**src/rtl/memory_game_pkg.sv**
```systemverilog
// rtl/memory_game_pkg.sv - shared types and constants for the memory game controller
// Holds the controller state encoding, the round index width, the pattern
// table shown to the player each round, and the two LED frames used on loss.
package memory_game_pkg;

    typedef enum logic [2:0] {
        IDLE,
        SHOW,
        GAP,
        RESPOND,
        PASS,
        WIN,
        LOSE
    } state_t;

    localparam int ROUND_W = 3;

    // Entries 4..7 are reserved and stay blank.
    localparam logic [15:0] PATTERN [0:7] = '{
        16'h0044, 16'h00B2, 16'h212A, 16'hD283,
        16'h0000, 16'h0000, 16'h0000, 16'h0000
    };

    localparam logic [15:0] LOSE_A = 16'h00FF;
    localparam logic [15:0] LOSE_B = 16'hFF00;

endpackage

```
**src/rtl/game_tick_gen.sv**
```systemverilog
// rtl/game_tick_gen.sv - game tick enable divider
// Ports:
//   clk  - system clock
//   rst  - asynchronous active-high reset
//   clr  - synchronous clear of the divider (game restart)
//   tick - one-cycle pulse every TICK_DIV clk cycles
module game_tick_gen #(
    parameter int TICK_DIV = 25_000_000
) (
    input  logic clk,
    input  logic rst,
    input  logic clr,
    output logic tick
);

    localparam int DIV_W = (TICK_DIV > 2) ? $clog2(TICK_DIV) : 1;
    localparam logic [DIV_W-1:0] DIV_LAST = DIV_W'(TICK_DIV - 1);

    logic [DIV_W-1:0] div;

    // A clear restarts the phase so the first tick lands TICK_DIV cycles later.
    always_ff @(posedge clk or posedge rst) begin
        if (rst) begin
            div <= '0;
        end else if (clr || div == DIV_LAST) begin
            div <= '0;
        end else begin
            div <= div + 1'b1;
        end
    end

    assign tick = (div == DIV_LAST);

endmodule

```
**src/rtl/memory_game_ctrl.sv**
```systemverilog
// rtl/memory_game_ctrl.sv - round sequencer for the 16-switch/16-LED memory game
// Ports:
//   clk, rst - system clock, asynchronous active-high reset
//   start    - begins or restarts a game from IDLE, WIN or LOSE
//   sw       - raw board switches (asynchronous, synchronised here)
//   led      - registered LED drive
//   round    - current 0-based round index
//   busy     - high while a round is in progress (SHOW/GAP/RESPOND/PASS)
//   win/lose - game outcome flags
module memory_game_ctrl
    import memory_game_pkg::*;
#(
    parameter int TICK_DIV    = 25_000_000,
    parameter int NUM_ROUNDS  = 4,
    parameter int SHOW_TICKS  = 4,
    parameter int GAP_TICKS   = 2,
    parameter int RESP_TICKS  = 10,
    parameter int CELEB_TICKS = 2
) (
    input  logic               clk,
    input  logic               rst,
    input  logic               start,
    input  logic [15:0]        sw,
    output logic [15:0]        led,
    output logic [ROUND_W-1:0] round,
    output logic               busy,
    output logic               win,
    output logic               lose
);

    localparam int TIMER_W = 16;
    localparam logic [ROUND_W-1:0] LAST_ROUND = ROUND_W'(NUM_ROUNDS - 1);

    state_t             state;
    logic [15:0]        sw_m;
    logic [15:0]        sw_s;
    logic [TIMER_W-1:0] timer;
    logic [TIMER_W-1:0] limit;
    logic               tick;
    logic               start_ok;
    logic               last_tick;

    assign start_ok = start && (state == IDLE || state == WIN || state == LOSE);

    game_tick_gen #(
        .TICK_DIV(TICK_DIV)
    ) u_tick (
        .clk (clk),
        .rst (rst),
        .clr (start_ok),
        .tick(tick)
    );

    // Terminal timer value for each timed state.
    always_comb begin
        limit = '0;
        case (state)
            SHOW:    limit = TIMER_W'(SHOW_TICKS - 1);
            GAP:     limit = TIMER_W'(GAP_TICKS - 1);
            RESPOND: limit = TIMER_W'(RESP_TICKS - 1);
            PASS:    limit = TIMER_W'(CELEB_TICKS - 1);
            default: limit = '0;
        endcase
    end

    assign last_tick = tick && (timer == limit);

    always_ff @(posedge clk or posedge rst) begin
        if (rst) begin
            sw_m <= '0;
            sw_s <= '0;
        end else begin
            sw_m <= sw;
            sw_s <= sw_m;
        end
    end

    always_ff @(posedge clk or posedge rst) begin
        if (rst) begin
            state <= IDLE;
            led   <= '0;
            round <= '0;
            busy  <= 1'b0;
            win   <= 1'b0;
            lose  <= 1'b0;
            timer <= '0;
        end else if (start_ok) begin
            // Restart takes priority over a coincident tick (no LOSE toggle).
            state <= SHOW;
            led   <= PATTERN[0];
            round <= '0;
            busy  <= 1'b1;
            win   <= 1'b0;
            lose  <= 1'b0;
            timer <= '0;
        end else begin
            // busy marks exactly the timed states; transitions below override.
            if (tick && busy) begin
                timer <= timer + 1'b1;
            end
            case (state)
                SHOW: begin
                    if (last_tick) begin
                        state <= GAP;
                        led   <= '0;
                        timer <= '0;
                    end
                end
                GAP: begin
                    if (last_tick) begin
                        state <= RESPOND;
                        timer <= '0;
                    end
                end
                RESPOND: begin
                    if (last_tick) begin
                        timer <= '0;
                        if (sw_s == PATTERN[round]) begin
                            state <= PASS;
                            led   <= 16'hFFFF;
                        end else begin
                            state <= LOSE;
                            led   <= LOSE_A;
                            busy  <= 1'b0;
                            lose  <= 1'b1;
                        end
                    end
                end
                PASS: begin
                    if (last_tick) begin
                        timer <= '0;
                        if (round == LAST_ROUND) begin
                            state <= WIN;
                            busy  <= 1'b0;
                            win   <= 1'b1;
                        end else begin
                            state <= SHOW;
                            round <= round + 1'b1;
                            led   <= PATTERN[round + 1'b1];
                        end
                    end
                end
                LOSE: begin
                    if (tick) begin
                        led <= (led == LOSE_A) ? LOSE_B : LOSE_A;
                    end
                end
                default: begin
                end
            endcase
        end
    end

endmodule

```
**config.mk**
```make
export PLATFORM = asap7
export DESIGN_NAME = memory_game_ctrl
export DESIGN_NICKNAME = d
export VERILOG_FILES = /design/src/rtl/memory_game_pkg.sv /design/src/rtl/game_tick_gen.sv /design/src/rtl/memory_game_ctrl.sv
export SDC_FILE = /design/constraint.sdc
export NUM_CORES = 1
export LEC_CHECK = 0
export ABC_AREA = 1
export BUFFER_PORTS_ARGS = -buffer_cell BUFx2_ASAP7_75t_R
export CORE_ASPECT_RATIO = 0.8
export CORE_MARGIN = 1.2
export CORE_UTILIZATION = 45
export CORNER = BC
export CTS_BUF_LIST = BUFx4_ASAP7_75t_R
export CTS_CLUSTER_SIZE = 12
export DETAILED_ROUTE_END_ITERATION = 6
export GPL_ROUTABILITY_DRIVEN = 0
export SYNTH_ARGS = -nofsm -noshare
export SYNTH_HDL_FRONTEND = slang
export SYNTH_SLANG_ARGS = --single-unit
```
**constraint.sdc**
```tcl
# times in ps, capacitances in fF
create_clock -name clk -period 360 [get_ports clk]
set_clock_uncertainty 10 [all_clocks]
set_input_delay 72 -clock clk [delete_from_list [all_inputs] [get_ports clk]]
set_output_delay 72 -clock clk [all_outputs]
set_load 5 [all_outputs]
```
# Word-level counts from Yosys, hierarchy flattened
# Memories as Yosys holds them, arrays and structs flattened.
# Cells that the tools add are included.
dict set report totals {
  reg_bits 98
  mem_bits_ro 256
  input_bits 19
  output_inout_bits 22
  elab_cells 107
  memories 2
}
dict set report classes {
  addsub 3
  order_cmp 2
  eq_ne 21
  mux 45
  n_bitwise 2
  n_reduce_logical 22
}
# name depth width read_ports rd_clocked_by_memory_dff write_ports line_no
set memory_table {}
lappend memory_table {{(name not given)} 8 16 1 0 0 memory_game_ctrl.sv:139} ;# led <= PATTERN[round + 1'b1];
lappend memory_table {{(name not given)} 8 16 1 0 0 memory_game_ctrl.sv:118} ;# if (sw_s == PATTERN[round]) begin
# cell count
set op_table {}
lappend op_table {{$mux W16} 16}
lappend op_table {{$pmux W16 S4} 1}
lappend op_table {{$eq A16 B16 Y1} 2}
lappend op_table {{$mux W3} 10}
lappend op_table {{$add A25 B1 Y25 const B} 1}
lappend op_table {{$eq A25 B25 Y1 const B} 1}
lappend op_table {{$mux W25} 1}
lappend op_table {{$ne A3 B2 Y1 const B} 8}
lappend op_table {{$add A16 B1 Y16 const B} 1}
lappend op_table {{$eq A16 B8 Y1 const B} 1}
lappend op_table {{$mux W1} 13}
lappend op_table {{$pmux W3 S4} 1}
lappend op_table {{$pmux W4 S3} 1}
lappend op_table {{$reduce_and A5 Y1} 2}
lappend op_table {{$reduce_bool A5 Y1} 2}
lappend op_table {{$eq A3 B2 Y1 const B} 3}
lappend op_table {{$eq A3 B3 Y1 const B} 3}
lappend op_table {{$reduce_and A3 Y1} 3}
lappend op_table {{$ge A4 B4 Y1 const B} 2}
lappend op_table {{$not A3 Y4} 2}
lappend op_table {{$reduce_bool A2 Y1} 4}
lappend op_table {{$reduce_and A6 Y1} 1}
lappend op_table {{$ne A2 B1 Y1 const B} 2}
lappend op_table {{$reduce_or A4 Y1} 1}
lappend op_table {{9 further kinds} 13}

# Depth between registers and ports, before layout
# Gate-level depths: netlist (run 1).
dict set report depth {
  depth_word 9
  mapped_depth 14
}

# Cells and area by module
# From an unflattened synthesis (run 1), not the netlist that was laid out.
dict set report hier_totals {
  hier_cells 577
  area_unflattened_um2 79.986
}
# mod n_inst cells_each area_each_um2 seq_area_each_um2
set modules_own_cells {}
lappend modules_own_cells {memory_game_ctrl 1 379 54.296 25.398}
lappend modules_own_cells {game_tick_gen 1 198 25.690 9.477}

# Worst setup path after synthesis (run 1)
# No wires, ideal clock.
dict set report synth_timing {
  path_kind {flip-flop to flip-flop}
  from {register u_tick.div[0]}
  to {register u_tick.div[16]}
  setup_time_ps 14.9
  t_arrival_ps 225.9
  required_ps 335.1
  setup_slack_ps 109.2
  stages_incl_launch_ff 12
  path_buffers 0
  period_less_slack_ps 250.8
  path_cell_list {DFFASRHQNx1 -> NOR2x1 -> NAND2x2 -> NOR2x2 -> NAND2x2 -> NOR2x2 -> NAND2x2 -> INVx2 -> NAND2x2 -> NOR2x1 -> NAND2x1 -> AND3x1}
}
dict set report synth_via {
  elab_chain_cells 3
  elab_cells_between_ends 4
}
# item line_no
set synth_lines {}
lappend synth_lines {{start, declared} game_tick_gen.sv:19} ;# logic [DIV_W-1:0] div;
lappend synth_lines {{start signal, assigned} game_tick_gen.sv:28} ;# div <= div + 1'b1;
lappend synth_lines {{parallel branches: the longest is 2 deep, another holds $add A25 B1 Y25} n/a}
lappend synth_lines {{$mux W25 *} game_tick_gen.sv:25} ;# end else if (clr || div == DIV_LAST) begin
# Every way passes the cells marked *.
# A chain may end at the register's enable or synchronous reset.

# Worst setup path after layout (run 1)
dict set report layout_timing {
  from {register state[2]}
  to {register led[13]}
}
dict set report layout_via {
  elab_chain_cells 7
  elab_cells_between_ends 23
}
# item line_no
set layout_lines {}
lappend layout_lines {{start, declared} memory_game_ctrl.sv:34} ;# state_t state;
lappend layout_lines {{start signal, assigned} memory_game_ctrl.sv:80} ;# state <= IDLE;
lappend layout_lines {{start signal, assigned} memory_game_ctrl.sv:89} ;# state <= SHOW;
lappend layout_lines {{start signal, assigned} memory_game_ctrl.sv:104} ;# state <= GAP;
lappend layout_lines {{$eq A3 B3 Y1 / $eq A3 B2 Y1 (equally long branches)} {memory_game_ctrl.sv:57, memory_game_ctrl.sv:101}}
lappend layout_lines {{$reduce_or A2 Y1 (no line)} n/a}
lappend layout_lines {{$pmux W4 S3} memory_game_ctrl.sv:57} ;# case (state)
lappend layout_lines {{$eq A16 B16 Y1} memory_game_ctrl.sv:66} ;# assign last_tick = tick && (timer == limit);
lappend layout_lines {{$logic_and A1 B1 Y1} memory_game_ctrl.sv:66}
lappend layout_lines {{$ne A3 B2 Y1 (no line)} n/a}
lappend layout_lines {{$reduce_and A6 Y1 (no line)} n/a}
lappend layout_lines {{end signal, assigned} memory_game_ctrl.sv:90} ;# led <= PATTERN[0];
lappend layout_lines {{end signal, assigned} memory_game_ctrl.sv:139}
lappend layout_lines {{end signal, assigned} memory_game_ctrl.sv:145} ;# led <= (led == LOSE_A) ? LOSE_B : LOSE_A;
lappend layout_lines {{end, declared} memory_game_ctrl.sv:24} ;# output logic [15:0] led,
# Parallel ways exist; a longest one is shown, timed or not.

==> summary.txt, run 1 <==
Logic synthesis
  • Syn avg cell area: 0.1322 sq um
  • Yosys top cell area share: 0.4173
  • Ys Warns: 1
  • Seq cells post-synth: 92
  • Unique masters post-synth: 33
  • Top cells by area, synth: DFFASRHQNx1, NAND2x1, NOR2x1, AOI21x1, INVx1
  • Post-synth top area cell: DFFASRHQNx1
  • Xor and xnor area share after synthesis: 0.02111
  • Sequential fraction of the synthesis area: 0.4173
  • Syn Std Cell Area: 83.57 sq um
  • Simple-Gate Fraction of Synth Area: 0.3653
  • Post-synthesis compound-gate area fraction: 0.1197
  • Main combinational cell family by area after synthesis: simple AND/OR/NAND/NOR gates
  • Mapped Cells: 632
  • Post-synthesis adder-cell area fraction: 0

STA
  • FMAX: roughly 3.5 GHz
  • Worst-Margin Slew: 144.1 ps
  • Unrepaired setup endpoints after global routing: false
  • Final Max Tran Viols: 0
  • Hold Vio Cnt, Final: 0
  • Fin crit share: 0.8040
  • Setup violators final: 0
  • Max-Slew Margin vs Limit: 0.5497
  • Setup TNS: 0 ps
  • Worst hold slack: approximately 5.6 ps
  • Minimum clock period: between 200 and 300 ps

Finish
  • Ratio of cells with drive above 1 in the final layout: 0.1733
  • Final #Nets: 770
  • Most common cell after layout, fill and taps aside: NAND2x1
  • Commonest non-fill, non-tap cells in the layout: NAND2x1, DFFASRHQNx1, TIEHIx1
  • Area grow syn2layout: 12.49%
  • N_diodes: 0
  • Final non-filler cell total: approximately 840

Global route
  • First-pass GRT wire length: ~2500 um
  • Largest net degree at the start of global routing: 67
  • Tot GR Track Use: 0.07359
  • GRT overflow: 0
  • Vias in the first global route: 5,141

Setup path
  • Most frequent CP cell: NAND2x1
  • Crit path buf inv count: 4
  • CP max FO: 10
  • Worst Setup End Kind: flip-flop
  • Largest delay share family, worst path: simple AND/OR/NAND/NOR gates
  • CP Data Arrival Time: about 320 ps
  • Crit Path Class: flip-flop to flip-flop
  • Slowest cell on the critical path: DFFASRHQNx1
  • CP max stage delay: around 74 ps
  • CP required: ~390 ps
  • Worst path cell trace: INVx4, NAND2x1, NOR2x2, INVx2, NOR2x1, NOR2x1, INVx1, AOI21x1, INVx2, AOI21x1, NAND2x1, NAND2x1
  • Startpoint types: flip-flop

Routing
  • Via count: 5,382
  • Post-DRT Antenna Nets: 0
  • DRT iter0 DRCs: around 120
  • Vias per inst: 6.377
  • Residual DRC: 0
  • DR pass1 iterations: 3
  • Avg WL per Cell: 1.720 um
  • Final wirelength: about 1500 um

Pwr
  • Switching Fraction: 0.5083
  • Maximum vdd ir drop: 4628 uV
  • Psw: approximately 0.00063 W
  • Pwr Density: about 13,000 nW/um^2
  • Reg power frac: 0.297
  • Combinational Power Share: 0.500
  • Pleak: approximately 44 nW
  • Share of total power in the clock network: 0.204
  • Int Power: 0.0006049 W

Floorplan
  • Ports: 41
  • Die Footprint: ~260 sq um
  • Core ar.: roughly 180 sq um
  • Die span in y: between 10 and 15 um
  • Die width: between 15 and 20 um
  • FP Rows: 44
  • Starting Density: 0.4636

CTS
  • Worst-Skew Late Latency: ~52 ps
  • TritonCTS clock tree: done
  • Post-CTS setup buffer count: 0
  • TritonCTS buffer count: 9
  • Reg clk slew, reported paths: about 26 ps
  • Root buffer cell: BUFx4
  • Clock sinks: between 90 and 100
  • H-tree depth: 3
  • # resized after CTS: 0
  • Max clock buf depth: 2
  • CTS Hold Buffers Added: 0

Outcome
  • Status: finished clean

Place
  • Dpl cells: just over 800
  • Port bufs: 40
  • Hpwl dp: approximately 1100 um

Job
  • Maxcap violations: 0

Min path
  • Hold Path Class: primary input to flip-flop
==> synthesized netlist by cell type <==
library cell / instances
OR2x2: 5
INVx4: 1
XNOR2x2: 6
AND5x1: 1
AO21x1: 18
OAI21x1: 18
BUFx6f: 2
DFFASRHQNx1: 92
OR4x1: 16
BUFx4f: 1
BUFx3: 1
OR3x1: 1
NAND3x1: 15
AOI211x1: 1
AND3x1: 32
AOI21x1: 37
NAND2x2: 7
BUFx2: 23
INVx2: 6
TIEHIx1: 1
INVx3: 1
NOR2x1: 87
XOR2x2: 5
OA21x2: 14
NOR2x2: 5
OR5x1: 5
INVx1: 84
NOR3x1: 6
AND2x2: 19
OA211x2: 1
OAI22x1: 2
NAND2x1: 114
AND4x1: 5
==> cell families after synthesis <==
| logic type | count (synthesis) |
|---|---|
| and+or+nand+nor | 318 |
| buffers and inverters | 119 |
| DFF | 92 |
| AOI/OAI and AO/OA | 91 |
| xor gates and xnor gates | 11 |
| other | 1 |
==> per-stage QoR <==
step / power, W / util / area, sq um / setup WS [ps]
after global placement: 0.0009880 / 0.5064 / 91.29 / 79.66
after CTS: 0.001241 / 0.5215 / 94.01 / 70.11
final: 0.001230 / 0.5215 / 94.01 / 70.58
after floorplan: 0.0009396 / - / 87.55 / 109.2
after detailed placement: 0.0009919 / 0.5064 / 91.29 / 73.19
after global routing: 0.001284 / 0.5215 / 94.01 / 55.47
==> state kept, by name, indices dropped and copies added, names as in the netlist <==
| name | cells |
|---|---|
| u_tick.div | 25 |
| timer | 16 |
| busy | 1 |
| sw_m | 16 |
| round | 3 |
| lose | 1 |
| win | 1 |
| state | 3 |
| led | 10 |
| sw_s | 16 |
==> layout make-up <==
cell class	instances	area, sq um
Clock buffer	9	0.9185
Clock inverter	7	1.808
Fill cell	994	86.26
Inverter	92	4.199
Multi-Input combinational cell	420	42.30
Sequential cell	92	34.88
Tap cell	88	2.566
Tie cell	92	4.024
Timing Repair Buffer	44	3.324
==> worst paths after layout <==
path / startpoint / end / slack, ps / cells after the start
min in group asynchronous: rst / sw_m[10] / 23 / 2
min: sw[8] / sw_m[8] / 6 / 1
max reg2reg: state[2] / led[13] / 71 / 12
min reg2reg: sw_m[3] / sw_s[3] / 19 / 1
max in group asynchronous: rst / timer[14] / 226 / 3
max: state[2] / led[13] / 71 / 12
==> worst reg2reg max path, stage delays in order, from the launching register on <==
cell and delay [ps]:
DFFASRHQNx1 74, INVx4 17, NAND2x1 23, NOR2x2 24, INVx2 14, NOR2x1 14, NOR2x1 11, INVx1 8
AOI21x1 14, INVx2 7, AOI21x1 36, NAND2x1 15, NAND2x1 11
==> layer usage <==
| layer | wire length [um] | GRT usage | part of all wire |
|---|---|---|---|
| M2 | 627 | 0.1817 | 0.43 |
| M3 | 693 | 0.1398 | 0.48 |
| M4 | 99 | 0.02060 | 0.068 |
| M5 | 32 | 0.01801 | 0.022 |
| M6 | 0 | 0 | 0 |
| M7 | 0 | 0 | 0 |
==> power groups by stage <==
stage | Clock [W] | Sequential (W) | Combinational, W
floorplan | 0 | 0.000347 | 0.000592
global placement | 0 | 0.000373 | 0.000615
detailed placement | 0 | 0.000374 | 0.000618
CTS | 0.000257 | 0.000365 | 0.000619
global route | 0.000266 | 0.000368 | 0.000649
finish | 0.000251 | 0.000365 | 0.000615
Power figures use the tool's default switching activity.
==> inputs of run 2 (changes only) <==
==> constraint.sdc (replaced) <==
# times in ps, capacitances in fF
create_clock -name clk -period 280 [get_ports clk]
set_clock_uncertainty 10 [all_clocks]
set_input_delay 56 -clock clk [delete_from_list [all_inputs] [get_ports clk]]
set_output_delay 56 -clock clk [all_outputs]
set_load 5 [all_outputs]
==> run 2 against run 1 <==
Clock power is 29% higher. Critical path depth is 1 lower. Final cell count is 6.0% higher. Via count is 4.3% higher. Clock-buffer cell count stayed put. Combinational power is 46% higher. Sequential power is 22% higher. Register-to-register slack worse by 61 ps. Sequential share of layout area is 1.6 points lower. First-iteration DRC count is 3.4% lower. Global-route usage is 0.12 points higher.
==> summary.txt, run 2 (same netlist as run 1, synthesis figures left out) <==
Floorplan
  • Starting Density: 0.4636
  • Die span in y: about 15 um
  • Die Footprint: ~260 sq um
  • FP Rows: 44
  • Ports: 41
  • Die width: 17.64 um
  • Core ar.: 180.3 sq um

Routing
  • Residual DRC: 0
  • DRT iter0 DRCs: 114
  • Final wirelength: ~1500 um
  • DR pass1 iterations: 4
  • Via count: 5,615
  • Post-DRT Antenna Nets: 0
  • Vias per inst: approximately 6.3
  • Avg WL per Cell: 1.699 um

Pwr
  • Pwr Density: 16,950 nW/um^2
  • Switching Fraction: 0.4965
  • Int Power: approximately 0.00084 W
  • Combinational Power Share: 0.539
  • Psw: 0.0008280 W
  • Share of total power in the clock network: 0.194
  • Total Power: about 0.0017 W
  • Maximum vdd ir drop: 8026 uV
  • Pleak: about 48 nW
  • Reg power frac: 0.267

Setup path
  • Slowest cell on the critical path: DFFASRHQNx1
  • Startpoint types: flip-flop
  • CP Data Arrival Time: approximately 300 ps
  • FF-to-FF setup slack: between 9 and 10 ps
  • Crit Path Class: flip-flop to flip-flop
  • CP required: 308 ps
  • Most frequent CP cell: NAND2x2
  • Reg2Reg Launch Point: u_tick.div[0]
  • CP max stage delay: about 47 ps
  • Largest delay share family, worst path: simple AND/OR/NAND/NOR gates
  • Reg2Reg Depth: 11
  • Worst path cell trace: NOR2x1, NAND2x2, NOR2x2, NAND2x2, NOR2x2, NAND2x2, INVx2, NAND2x2, OR2x2, XNOR2x2, NOR2x1
  • CP max FO: 7
  • Worst r2r dst: u_tick.div[19]
  • Crit path buf inv count: 1
  • Worst Setup End Kind: flip-flop

Finish
  • Max reg flops: 25
  • Commonest non-fill, non-tap cells in the layout: NAND2x1, DFFASRHQNx1, TIEHIx1
  • Biggest register: u_tick.div
  • Final #Nets: just over 800
  • Ratio of cells with drive above 1 in the final layout: 0.2268
  • N_diodes: 0
  • Area grow syn2layout: 17.72%
  • Most common cell after layout, fill and taps aside: NAND2x1

Min path
  • HP Start: sw[7]
  • WHS Path Cells: 2
  • Hold Path Class: primary input to flip-flop
  • Hold Crit Endpoint: sw_m[7]

Place
  • Port bufs: 40
  • Hpwl dp: between 1000 and 1500 um

STA
  • Hold Vio Cnt, Final: 0
  • Max-Slew Margin vs Limit: 0.6596
  • Worst-Margin Slew: approximately 110 ps
  • Setup violators final: 0
  • Setup TNS: 0 ps
  • Minimum clock period: around 270 ps
  • Final Max Tran Viols: 0
  • FMAX: approximately 3.7 GHz
  • Unrepaired setup endpoints after global routing: false
  • Fin crit share: 0.9663

Job
  • Maxcap violations: 0

CTS
  • H-tree depth: 3
  • TritonCTS buffer count: 9
  • TritonCTS clock tree: done
  • Clock sinks: between 90 and 100
  • Max clock buf depth: 2
  • Worst-Skew Late Latency: around 52 ps
  • Reg clk slew, reported paths: around 26 ps
  • Root buffer cell: BUFx4

Global route
  • Vias in the first global route: roughly 5,300
  • Largest net degree at the start of global routing: 35
  • First-pass GRT wire length: around 2500 um
  • Tot GR Track Use: 0.07481
  • GRT overflow: 0

Outcome
  • Status: finished clean
-- run 2: changes by cell type in the layout (fill, tap and decap cells not counted), sizes merged --
cell,delta
BUF,+51
-- run 2: worst max-delay path by stage --
stage                   from             end  slack [ps]  cells after the start
2_1_floorplan  u_tick.div[0]  u_tick.div[16]          29                     11
3_3_place_gp   u_tick.div[0]  u_tick.div[16]          10                     11
3_5_place_dp   u_tick.div[0]  u_tick.div[16]           7                     11
4_1_cts        u_tick.div[0]  u_tick.div[16]           2                     11
5_1_grt        u_tick.div[2]  u_tick.div[19]         0.5                     11
6_report       u_tick.div[0]  u_tick.div[19]           9                     11
-- run 2: metal layers --
layer / vias up / wire (um) / track usage
M7: - / 0 / 0
M6: 0 / 0 / 0
M5: 0 / 32 / 0.01737
M4: 32 / 98 / 0.01922
M3: 225 / 740 / 0.1444
M2: 3122 / 651 / 0.1845
M1: 2236 / - / -
-- run 2: power by group through the flow --
stage	Clock [W]	Sequential (W)	Combinational (W)
final	0.000324	0.000445	0.000899
after global routing	0.000344	0.000448	0.000943
after CTS	0.000332	0.000452	0.000852
after detailed placement	0	0.000464	0.000845
after global placement	0	0.000462	0.000840
after floorplan	0	0.000447	0.000761
-- run 2: what timing repair did --
action,4_1_cts,5_1_grt
endpoints found under the hold margin,16,14
endpoints found under the setup margin,0,21
setup buffers,0,6
hold buffers,16,14
gates resized for setup,0,1
-- run 2: area by class of cell --
cell class / count / area [sq um]
tie cells: 92 / 4.024
clock buffers: 9 / 0.9185
inverters: 92 / 4.199
multi-input cells: 420 / 42.35
well taps: 88 / 2.566
fillers: 952 / 81.88
flip-flops and latches: 92 / 34.88
repair buffers: 95 / 7.582
clock inverters: 7 / 1.866
-- run 2: metrics by stage --
stage            util  setup slack, ps  instance area (sq um)  cells  hold WS (ps)
2_1_floorplan       -            29.24                  87.55    723         20.83
3_3_place_gp   0.5143            9.568                  92.71    843         20.88
3_5_place_dp   0.5143            7.170                  92.71    843         21.22
4_1_cts        0.5362            1.503                  96.67    875        0.1949
5_1_grt        0.5458           0.4756                  98.39    895        0.2920
6_report       0.5458            9.426                  98.39    895         2.368
-- run 2: worst reg2reg max path, stage by stage, from the launching register on --
cell and delay (ps):
DFFASRHQNx1 47, NOR2x1 17, NAND2x2 19, NOR2x2 16, NAND2x2 22, NOR2x2 18, NAND2x2 18, INVx2 15
NAND2x2 20, OR2x2 22, XNOR2x2 26, NOR2x1 7
==> inputs of run 3 (changes only) <==
--- a/config.mk
+++ b/config.mk
@@ -17,4 +17,6 @@
 export GPL_ROUTABILITY_DRIVEN = 0
 export SYNTH_ARGS = -nofsm -noshare
 export SYNTH_HDL_FRONTEND = slang
+export SYNTH_HIERARCHICAL = 1
+export SYNTH_MINIMUM_KEEP_SIZE = 0
 export SYNTH_SLANG_ARGS = --single-unit
==> run 3 against run 2 <==
Die area shrank 3.7%. Critical path depth up 4. Wire length is 8.8% lower. Sequential share of layout area grew 0.063 points. Final area shrank 0.18%. Hold slack improved by 0.84 ps. Via count shrank 8.2%. Largest cell class unchanged. Largest power group is now registers. Highest routed layer unchanged.
==> summary.txt, run 3 <==
Routing
  • Vias per inst: just under 6
  • Post-DRT Antenna Nets: 0
  • M3 wire len: roughly 640 um
  • DRT iter0 DRCs: around 90
  • M2 WL: about 640 um
  • DR pass1 iterations: 4
  • Residual DRC: 0
  • Final wirelength: between 1000 and 1500 um
  • Avg WL per Cell: 1.587 um
  • M4 WL post-DR: ~77 um
  • Via count: around 5,200

Logic synthesis
  • Seq cells post-synth: approximately 90
  • Ys async rst share: 1.000
  • Main combinational cell family by area after synthesis: simple AND/OR/NAND/NOR gates
  • Post-synthesis adder-cell area fraction: 0
  • Unique masters post-synth: 33
  • Syn Std Cell Area: 79.99 sq um
  • Mapped Cells: between 500 and 600
  • Top cells by area, synth: DFFASRHQNx1, NOR2x1, NAND2x1, OAI21x1, INVx1
  • Post-synthesis compound-gate area fraction: 0.1183
  • Xor and xnor area share after synthesis: 0.04630
  • Post-synth top area cell: DFFASRHQNx1
  • Simple-Gate Fraction of Synth Area: 0.3243
  • Syn avg cell area: about 0.14 sq um
  • Ys Warns: 33
  • Sequential fraction of the synthesis area: 0.4360
  • Yosys top cell area share: 0.4360
  • Ys flop type: DFFASRHQNx1
  • Leading post-synthesis cells by instance count: NOR2x1, DFFASRHQNx1, INVx1, NAND2x1, OAI21x1
  • Top-count cell post-synth: NOR2x1

STA
  • Setup TNS: 0 ps
  • Setup violators final: 0
  • Final Max Tran Viols: 0
  • Hold Vio Cnt, Final: 0
  • FMAX: approximately 3.7 GHz
  • Worst-Margin Slew: roughly 170 ps
  • Minimum clock period: 273.3 ps
  • Unrepaired setup endpoints after global routing: true
  • Max-Slew Margin vs Limit: 0.4842
  • Final worst setup slack: 6.669 ps
  • Fin crit share: 0.9762

Finish
  • Biggest register: u_tick/div
  • Final #Nets: approximately 800
  • Area grow syn2layout: 22.79%
  • Post-route cell area: between 90 and 100 sq um
  • N_diodes: 0
  • Fillers: around 950
  • Final non-filler cell total: between 800 and 900
  • Ratio of cells with drive above 1 in the final layout: 0.2881
  • Max reg flops: 25
  • Most common cell after layout, fill and taps aside: NOR2x1
  • Area of the multi-input gates: 39.85 sq um
  • Register Area: around 35 sq um
  • Commonest non-fill, non-tap cells in the layout: NOR2x1, DFFASRHQNx1, TIEHIx1

Min path
  • Hold Path Class: primary input to flip-flop

Place
  • Dpl cells: about 810
  • Hpwl dp: approximately 1100 um
  • Post-place setup slack: approximately 0.49 ps
  • Dpl cell area: about 91 sq um
  • Port bufs: 40

CTS
  • Root buffer cell: BUFx4
  • TritonCTS buffer count: 9
  • Reg clk slew, reported paths: about 25 ps
  • Max clock buf depth: 2
  • Clock sinks: between 90 and 100
  • TritonCTS clock tree: done
  • H-tree depth: 3
  • Worst-Skew Late Latency: 52 ps

Floorplan
  • Die width: ~17 um
  • Die Footprint: between 200 and 250 sq um
  • Ports: about 40
  • FP Rows: 43
  • Starting Density: 0.4639
  • Die span in y: approximately 14 um
  • Core ar.: 172.4 sq um

Pwr
  • Maximum vdd ir drop: 4023 uV
  • Total Power: 0.0007143 W
  • Pleak: approximately 55 nW
  • Pwr Density: 7273 nW/um^2

Outcome
  • Status: finished clean

Setup path
  • Critical Path Sink: led[13]
  • Reg2Reg Launch Point: u_tick/div[3]
  • Crit Path Class: flip-flop to flip-flop
  • Startpoint types: flip-flop
  • Setup crit start: u_tick/div[3]
  • Reg2Reg Depth: 15
  • CP max FO: 6
  • CP required: around 300 ps
  • FF-to-FF setup slack: ~6.7 ps
  • Worst r2r dst: led[13]
  • CP Data Arrival Time: ~300 ps
  • Worst Setup End Kind: flip-flop

Global route
  • Tot GR Track Use: 0.07102
  • GRT overflow: 0
  • First-pass GRT wire length: between 2000 and 2500 um
  • Largest net degree at the start of global routing: 38
  • Vias in the first global route: 4,881

Job
  • Maxcap violations: 0
[run 3: cell types whose count changed in the layout (fill, tap and decap cells not counted), sizes merged, moves of 6 or more]
cell   previous run  this run
AO21             18        12
NAND2           121        95
BUF             104       134
OR4              16         2
NOR2             92       110
OAI21            18        37
AND3             32        16
AOI21            37        25
XOR2              5        13
[run 3: layout make-up]
type	count	area share
clock buffers	9	0.009353
clock inverters	7	0.01960
inverters	87	0.03993
multi-input cells	376	0.4057
flip-flops and latches	92	0.3551
well taps	86	0.02553
tie cells	92	0.04097
repair buffers	125	0.1038
[run 3: cells by family after synthesis]
family	Yosys count
compound gates	85
xor+xnor	23
buf+inv	108
flops	92
other cells	2
simple gates	267
[run 3: power by group]
part | internal, W | total (W) | leakage, nW | switching, W
clock | 0.000109 | 0.000325 | 1.50 | 0.000217
combinational | 0.0000176 | 0.0000486 | 43.2 | 0.0000310
sequential | 0.000336 | 0.000340 | 10.2 | 0.00000392
[run 3: through the flow]
step | utilization | hold WS [ps]
2_1_floorplan | - | 20.83
5_1_grt | 0.5696 | 0.001131
4_1_cts | 0.5615 | 2.242
3_5_place_dp | 0.5299 | 21.05
3_3_place_gp | 0.5299 | 20.96
6_report | 0.5696 | 3.209
[run 3: layer usage]
| layer | part of all wire | track usage |
|---|---|---|
| M2 | 0.46 | 0.1857 |
| M3 | 0.46 | 0.1267 |
| M4 | 0.056 | 0.01823 |
| M5 | 0.027 | 0.01924 |
| M6 | 0 | 0 |
| M7 | 0 | 0 |
[run 3: worst min path at each step]
| stage | start | end | slack, ps | depth (start not counted) |
|---|---|---|---|---|
| final | sw[13] | sw_m[13] | 3 | 2 |
| after global routing | sw[13] | sw_m[13] | 0.001 | 2 |
| after CTS | sw[13] | sw_m[13] | 2 | 2 |
| after detailed placement | sw_m[9] | sw_s[9] | 21 | 1 |
| after global placement | sw_m[15] | sw_s[15] | 21 | 1 |
| after floorplan | sw_m[0] | sw_s[0] | 21 | 1 |
[run 3: repair_timing]
item | in CTS | in global routing
hold endpoints to repair | 16 | 0
pin swaps | 3 | 14
endpoints found under the setup margin | 8 | 29
setup buffers | 2 | 12
gates resized for setup | 2 | 4
hold buffers | 31 | 0
cloned | 0 | 2
[run 3: critical path, stage by stage, from the launching register on]
cell	delay, ps
DFFASRHQNx1	48
NOR2x1	14
NAND2x2	14
NOR2x2	12
NAND2x2	14
NOR3x2	19
NAND2x1	13
NOR2x1	10
NAND2x1	10
NOR2x1	10
NAND3x1	13
OAI21x1	14
NAND2x2	19
BUFx12f	18
NAND2x1	9
OAI21x1	6
